[config.mk]
export PLATFORM = asap7
export DESIGN_NAME = reg_file_scoreboard
export DESIGN_NICKNAME = d
export VERILOG_FILES = /design/src/rtl/mips_pkg.sv /design/src/rtl/pend_counter.sv /design/src/rtl/reg_file_scoreboard.sv
export SDC_FILE = /design/constraint.sdc
export NUM_CORES = 2
export LEC_CHECK = 0
export BUFFER_PORTS_ARGS = -buffer_cell BUFx2_ASAP7_75t_R
export CORE_ASPECT_RATIO = 1.1
export CORE_MARGIN = 1.5
export CORE_UTILIZATION = 60
export CORNER = TC
export DETAILED_ROUTE_END_ITERATION = 8
export HOLD_SLACK_MARGIN = 10.0
export PLACE_DENSITY = 0.83
export SLEW_MARGIN = 20
export SYNTH_ARGS = -nofsm -noshare
export SYNTH_HDL_FRONTEND = slang
export SYNTH_SLANG_ARGS = --single-unit
export TNS_END_PERCENT = 100
[constraint.sdc]
# times in ps, capacitances in fF
create_clock -name clock -period 670 [get_ports clock]
set_clock_uncertainty 20 [all_clocks]
set_input_delay 134 -clock clock [delete_from_list [all_inputs] [get_ports clock]]
set_output_delay 134 -clock clock [all_outputs]
set_load 0.5 [all_outputs]
[src/rtl/mips_pkg.sv]
// Shared MIPS register-file constants: register count, address/data widths
// and the hard-wired zero register index.
package mips_pkg;
  localparam int NUM_REGS = 32;
  localparam int ADDR_W   = 5;
  localparam int DATA_W   = 32;
  localparam int ZERO_REG = 0;
endpackage

[src/rtl/pend_counter.sv]
// Pending-write counter for one architectural register: +1 per issue, -1 per
// write-back or squash, saturating at 0 and max with one-cycle error pulses.
module pend_counter #(
  parameter int bCNT = 2
) (
  input  logic            clock,
  input  logic            reset,
  input  logic            inc,
  input  logic [1:0]      dec,
  output logic [bCNT-1:0] cnt,
  output logic            ovf,
  output logic            unf
);
  localparam logic [bCNT-1:0]          CNT_MAX   = '1;
  localparam logic signed [bCNT+2:0]   CNT_MAX_S = signed'({3'b000, CNT_MAX});

  logic [bCNT-1:0]        cnt_reg, cnt_next;
  logic signed [bCNT+2:0] sum;

  // Three extra bits keep cnt+1 and cnt-2 both representable as signed.
  always_comb begin
    sum = signed'({3'b000, cnt_reg})
        + signed'({{(bCNT+2){1'b0}}, inc})
        - signed'({{(bCNT+1){1'b0}}, dec});
    cnt_next = cnt_reg;
    ovf      = 1'b0;
    unf      = 1'b0;
    if (sum[bCNT+2]) begin
      cnt_next = '0;
      unf      = 1'b1;
    end else if (sum > CNT_MAX_S) begin
      cnt_next = CNT_MAX;
      ovf      = 1'b1;
    end else begin
      cnt_next = sum[bCNT-1:0];
    end
  end

  always_ff @(posedge clock or negedge reset) begin
    if (!reset) cnt_reg <= '0;
    else        cnt_reg <= cnt_next;
  end

  assign cnt = cnt_reg;
endmodule

[src/rtl/reg_file_scoreboard.sv]
// 32-entry MIPS register file with write-first bypass and a per-register
// pending-write scoreboard that raises the decode-stage RAW stall.
module reg_file_scoreboard
  import mips_pkg::*;
#(
  parameter int bREG  = DATA_W,
  parameter int bADDR = ADDR_W,
  parameter int bCNT  = 2
) (
  input  logic             clock,
  input  logic             reset,
  input  logic [bADDR-1:0] rs_addr,
  input  logic [bADDR-1:0] rt_addr,
  input  logic             rs_used,
  input  logic             rt_used,
  output logic [bREG-1:0]  rs_data,
  output logic [bREG-1:0]  rt_data,
  input  logic             issue_en,
  input  logic [bADDR-1:0] issue_addr,
  input  logic             wb_en,
  input  logic [bADDR-1:0] wb_addr,
  input  logic [bREG-1:0]  wb_data,
  input  logic             sq_en,
  input  logic [bADDR-1:0] sq_addr,
  output logic             stall,
  output logic             ovf_err,
  output logic             unf_err
);
  localparam int N = (bADDR == ADDR_W) ? NUM_REGS : (1 << bADDR);
  localparam logic [bADDR-1:0] ZERO_A  = bADDR'(ZERO_REG);
  localparam logic [bCNT-1:0]  CNT_MAX = '1;

  // Register 0 has no storage and no counter at all.
  logic [bREG-1:0] mem_reg [1:N-1];
  logic [bCNT-1:0] cnt     [1:N-1];
  logic [N-1:1]    ovf_pulse, unf_pulse;
  logic            ovf_err_reg, unf_err_reg;

  generate
    for (genvar gi = 1; gi < N; gi++) begin : g_reg
      logic wb_hit, sq_hit, iss_hit;
      assign wb_hit  = wb_en    && (wb_addr    == bADDR'(gi));
      assign sq_hit  = sq_en    && (sq_addr    == bADDR'(gi));
      assign iss_hit = issue_en && (issue_addr == bADDR'(gi));

      always_ff @(posedge clock or negedge reset) begin
        if (!reset)      mem_reg[gi] <= '0;
        else if (wb_hit) mem_reg[gi] <= wb_data;
      end

      pend_counter #(.bCNT(bCNT)) u_cnt (
        .clock (clock),
        .reset (reset),
        .inc   (iss_hit),
        .dec   ({1'b0, wb_hit} + {1'b0, sq_hit}),
        .cnt   (cnt[gi]),
        .ovf   (ovf_pulse[gi]),
        .unf   (unf_pulse[gi])
      );
    end
  endgenerate

  always_comb begin
    rs_data = '0;
    rt_data = '0;
    if (rs_addr != ZERO_A)
      rs_data = (wb_en && wb_addr == rs_addr) ? wb_data : mem_reg[rs_addr];
    if (rt_addr != ZERO_A)
      rt_data = (wb_en && wb_addr == rt_addr) ? wb_data : mem_reg[rt_addr];
  end

  // A write-back landing this cycle is bypassed, so it retires one pending count.
  logic [bCNT:0] eff_rs, eff_rt;
  logic          hz_rs, hz_rt, hz_full;

  always_comb begin
    eff_rs  = '0;
    eff_rt  = '0;
    hz_full = 1'b0;
    if (rs_addr != ZERO_A)
      eff_rs = {1'b0, cnt[rs_addr]} - {{bCNT{1'b0}}, (wb_en && wb_addr == rs_addr)};
    if (rt_addr != ZERO_A)
      eff_rt = {1'b0, cnt[rt_addr]} - {{bCNT{1'b0}}, (wb_en && wb_addr == rt_addr)};
    if (issue_en && issue_addr != ZERO_A)
      hz_full = (cnt[issue_addr] == CNT_MAX);
    hz_rs = rs_used && (rs_addr != ZERO_A) && (eff_rs != '0);
    hz_rt = rt_used && (rt_addr != ZERO_A) && (eff_rt != '0);
  end

  assign stall = hz_rs | hz_rt | hz_full;

  always_ff @(posedge clock or negedge reset) begin
    if (!reset) begin
      ovf_err_reg <= 1'b0;
      unf_err_reg <= 1'b0;
    end else begin
      ovf_err_reg <= ovf_err_reg | (|ovf_pulse);
      unf_err_reg <= unf_err_reg | (|unf_pulse);
    end
  end

  assign ovf_err = ovf_err_reg;
  assign unf_err = unf_err_reg;
endmodule

# Word level (Yosys, flattened, before mapping)
# Cells that the tools add are included.
classes:
  n_eq_ne: 96
  n_reduce_logical: 107
  n_addsub: 95
  muxes: 177
  magnitude_cmp: 34
  n_bitwise: 7
ops:
  columns: ["cell", "count"]
  rows:
  - ["$bmux 32 s5", 2]
  - ["$mux 32", 8]
  - ["$eq 5x5->1 const B", 48]
  - ["$gt 5x3->1 const B", 31]
  - ["$sub 5x3->5", 31]
  - ["$mux 2", 68]
  - ["$eq 5x4->1 const B", 24]
  - ["$logic_and 1x1->1", 100]
  - ["$mux 1", 94]
  - ["$add 2x1->3", 31]
  - ["$add 1x1->2", 31]
  - ["$reduce_or 31->1", 2]
  - ["$eq 5x3->1 const B", 12]
  - ["$bmux 2 s5", 3]
  - ["$eq 5x2->1 const B", 6]
  - ["$ge 6x6->1 const B", 3]
  - ["$not 5->6", 3]
  - ["$eq 5x1->1 const B", 3]
  - ["$reduce_bool 5->1", 3]
  - ["$eq 5x5->1", 2]
  - ["$mux 3", 2]
  - ["$reduce_bool 3->1", 2]
  - ["$sub 2x1->3", 2]
  - ["$or 1x1->1", 4]
  - ["$eq 2x2->1 const B", 1]
word_totals:
  reg_bits: 1056
  elab_cells: 580
  inputBits: 64

# Longest topological paths before layout
depth:
  ltp_word: 10
  mapped_depth: 14

# Modules after synthesis
# A second synthesis with hierarchy kept.
hier_totals:
  hier_cells: 8497
  hier_area_um2: 1065.681
by_module_without_submodules:
  columns: ["mod", "area_each_um2", "instances", "cells_per_inst", "seq_area_each_um2"]
  rows:
  - ["reg_file_scoreboard", 988.393, 1, 7908, 376.806]
  - ["pend_counter", 2.493, 31, 19, 0.758]

# Worst setup path before layout
# Ideal clock, no wire load.
synth_path:
  path_type: "input -> output"
  start: "input rt_addr[1]"
  end: "output rt_data[20]"
  path_slack_ps: 60.6
  t_arrival_ps: 455.4
  t_required_ps: 516.0
  n_path_buf: 4
  stages: 10
  path_cell_list: "BUFx2 BUFx2 BUFx2 BUFx2 OA211x2 OR3x1 OA211x2 OA21x2 OR3x1 OA211x2"
synth_via:
  elab_chain_len: 6
  elab_cells_between_ends: 9
synth_lines:
  columns: ["element", "line_no", "text"]
  rows:
  - ["start: declaration", "reg_file_scoreboard.sv:13", "input logic [bADDR-1:0] rt_addr,"]
  - ["$not 5->6 (not written as such)", "reg_file_scoreboard.sv:69", "rt_data = (wb_en && wb_addr == rt_addr) ? wb_data : mem_reg[rt_addr];"]
  - ["$bmux 32 s5", "reg_file_scoreboard.sv:69", null]
  - ["$mux 32 (not written as such) (2 in series)", "reg_file_scoreboard.sv:69", null]
  - ["$mux 32", "reg_file_scoreboard.sv:69", null]
  - ["$mux 32 *", "reg_file_scoreboard.sv:68", "if (rt_addr != ZERO_A)"]
  - ["end: declaration", "reg_file_scoreboard.sv:17", "output logic [bREG-1:0] rt_data,"]
# Mark *: on every way between the ends. The rest lies on a longest branch, timed or not. The select of a mux whose other input is x is not followed.

# Final worst setup path
layout_path:
  start: "input rs_addr[0]"
  end: "output stall"
layout_via:
  elab_chain_len: 10
  elab_cells_between_ends: 14
layout_lines:
  columns: ["element", "line_no", "text"]
  rows:
  - ["start: declaration", "reg_file_scoreboard.sv:12", "input logic [bADDR-1:0] rs_addr,"]
  - ["$not 5->6 (not written as such)", "reg_file_scoreboard.sv:81", "eff_rs = {1'b0, cnt[rs_addr]} - {{bCNT{1'b0}}, (wb_en && wb_addr == rs_addr)};"]
  - ["$bmux 2 s5", "reg_file_scoreboard.sv:81", null]
  - ["$mux 2 (not written as such) (2 in series)", "reg_file_scoreboard.sv:81", null]
  - ["$sub 2x1->3", "reg_file_scoreboard.sv:81", null]
  - ["$mux 3", "reg_file_scoreboard.sv:80", "if (rs_addr != ZERO_A)"]
  - ["$reduce_bool 3->1", "reg_file_scoreboard.sv:86", "hz_rs = rs_used && (rs_addr != ZERO_A) && (eff_rs != '0);"]
  - ["$logic_and 1x1->1 *", "reg_file_scoreboard.sv:86", null]
  - ["$or 1x1->1 * (2 in series)", "reg_file_scoreboard.sv:90", "assign stall = hz_rs | hz_rt | hz_full;"]
  - ["end: declaration", "reg_file_scoreboard.sv:25", "output logic stall,"]
# Marks and branches as above.

==> impl_metrics.ini <==
[run_status]
status = finished, violations left
violations = setup timing

[synthesis]
ys.flop_type = DFFASRHQNx1
synth_cell_type_count = 40
avgSynthCellArea_um2 = 0.125
synth_compound_area_share_pct = 29.1
yosys_warnings = 1
seq_area_frac_synth_pct = 37.8
syn_inst = 8485
synth_xor_area_share_pct = 0.908
ys_seq_elements = 1056
synth_fa_ha_area_share_pct = 0.501
synthSimpleGateAreaFrac_pct = 23.1
async_reset_ff_share_pct = 100
synth_comb_area_leader = compound AO/OA/AOI/OAI gates
synth_area_um2 = 1060

[place]
io_buffers = 130
place_hpwl_um = 20800
place_ws_ps = 9.73
gp_congestion = 0.650
dpl_cell_area_um2 = 1110

[sta]
holdWs_ps = 33.4
slew_viol_final = 0
setup_viol = 10
fin_tns_setup_ps = -52.9
fmax_mhz = 1460
hold_viol_final = 0
rsz0062_at_grt = yes
setup_slack_ps = -15.8
maxSlewHeadroom_pct = 16.9
period_share_pct = 102
worstMarginPinSlew_ps = 266
post-route-min-period_ps = 686

[grt]
grt_pass1_vias = 75300
grt.total_usage_pct = 18.4
grt_max_degree = 107
grt_pass1_wl_um = 46100
overflow = 0

[layout]
syn_to_final_growth_pct = 7.56
final_cell_mix = AO21x1 (1714), DFFASRHQNx1 (1056), TIEHIx1 (1056)
nets = 9295
layout_commonest_cell = AO21x1
n_antenna_cell = 0
postLayoutCoreUtil_pct = 65.1
final_area_um2 = 1140
drive_gt1_share_pct = 23.9
largest_register_ffs = 992

[floorplanning]
fp.dieArea_um2 = 2030
rows = 162
start_util_pct = 60.5
ios = 131
die_x_um = 43.1
dieHeight_um = 47.1
core_area_um2 = 1750

[power]
p_sw_mw = 2.25
power.leakage_nw = 787
clkPwrFrac_pct = 24.9
peakVddDrop_mv = 3.47
p_seq_share_pct = 41.0
internal-power_mw = 4.44
powerDensity_nw_per_um2 = 5870
combPwrFrac_pct = 34.1
p_sw_share_pct = 33.6

[clock_tree]
cts_sinks = 1056
path_clk_slew_ps = 16
tritoncts = done
max-clock-path-buffers = 3
cts_buffers = 58
cts-htree-levels = 2
insertion_delay_ps = 101
root_buffer = BUFx16f

[route]
wl_per_cell_um = 3.35
wl_um = 32400
ant_nets = 0
first_pass_iters = 5
drt_iter0_markers = 3467
via_count = 87200
viasPerCell = 9.03
remaining_drc_errors = 0

[flow_run]
maxCapViolations = 0

[critical_path]
crit_type = primary input to primary output
setup.worst_path.start = rs_addr[0]
cp.arrival_ps = 532
critPathMaxFanout = 75
crit_path_end_kind = primary output
required_ps = 516
worstReg2RegStart = g_reg[9].u_cnt.cnt[0]$_DFF_PN0_
critPathLaunchType = primary input

[worst_hold_path]
holdCritPathClass = primary input to async pin
==> metal layers <==
| layer | vias up | wire (um) | global-route usage (%) |
|---|---|---|---|
| M6 | 18 | 117 | 0.391 |
| M5 | 54 | 1450 | 4.93 |
| M4 | 1114 | 7190 | 7.49 |
| M3 | 10300 | 15700 | 37.7 |
| M2 | 46300 | 7920 | 39.7 |
| M7 | - | 52 | 0.269 |
| M1 | 29400 | - | - |
==> power by group through the flow <==
stage / clock [mW] / sequential, mW / combinational [mW]
after floorplan: 0 / 2.68 / 1.96
after global placement: 0 / 2.76 / 2.18
after detailed placement: 0 / 2.77 / 2.22
after CTS: 1.65 / 2.73 / 2.23
after global routing: 1.71 / 2.76 / 2.36
final: 1.66 / 2.74 / 2.28
==> worst paths after layout <==
path                                                     to  cells after the start  slack [ps]
max                                                   stall                     10         -16
min                                 mem_reg[65]$_DFFE_PN0P_                      2          33
max reg2reg                               ovf_err$_DFF_PN0_                      8         254
min reg2reg                g_reg[20].u_cnt.cnt[1]$_DFF_PN0_                      1          48
max in group asynchronous          mem_reg[355]$_DFFE_PN0P_                      5         354
min in group clock         g_reg[20].u_cnt.cnt[1]$_DFF_PN0_                      1          48
==> area by class of cell <==
type | count | area [um^2]
fill | 8720 | 611
inverter | 627 | 27.8
sequential | 1056 | 400
timing repair buffer | 475 | 53.8
clock buffer | 80 | 28.4
multi-input combinational | 5940 | 569
tap | 406 | 11.8
tie | 1056 | 46.2
clock inverter | 23 | 2.60
==> cells in the mapped netlist (33+ instances only) <==
library cell	count	area share [%]
AND2x2	284	2.3
AND3x1	204	1.7
AO21x1	1716	14
AO221x1	73	1.0
AOI21x1	38	0.42
BUFx2	854	5.9
DFFASRHQNx1	1056	38
INVx1	626	2.6
NAND2x1	835	6.9
NOR2x1	980	8.1
OA211x2	916	10
OA21x2	259	2.5
OAI21x1	33	0.36
OR2x2	67	0.55
OR3x1	288	2.4
OR4x1	34	0.33
XNOR2x2	45	0.68
==> worst max-delay path, cell delays in order <==
cell and delay (ps):
BUFx8 25, BUFx10 31, OA211x2 80, OR3x1 33
AO21x1 23, AO21x1 25, OA221x2 37, OA211x2 31
OR3x1 36, BUFx2 24
==> cells by family after synthesis <==
family                     Yosys count
AOI/OAI and AO/OA                 3077
xor gates and xnor gates            60
adders and majority gates           31
buffers and inverters             1488
DFF                               1056
other                                1
and+or+nand+nor                   2772
==> what timing repair did <==
item,4_1_cts,5_1_grt
setup buffers,0,1
endpoints found under the setup margin,0,30
hold buffers,0,1
endpoints found under the hold margin,0,1
gates resized for setup,0,30
==> metrics by stage <==
step                power (mW)  std cells
CTS                       6.61       9656
global route              6.83       9663
floorplan                 4.64       9540
finish                    6.69       9663
global placement          4.94       9553
detailed placement        4.99       9553
No activity file was read; power rests on OpenSTA's default activity.
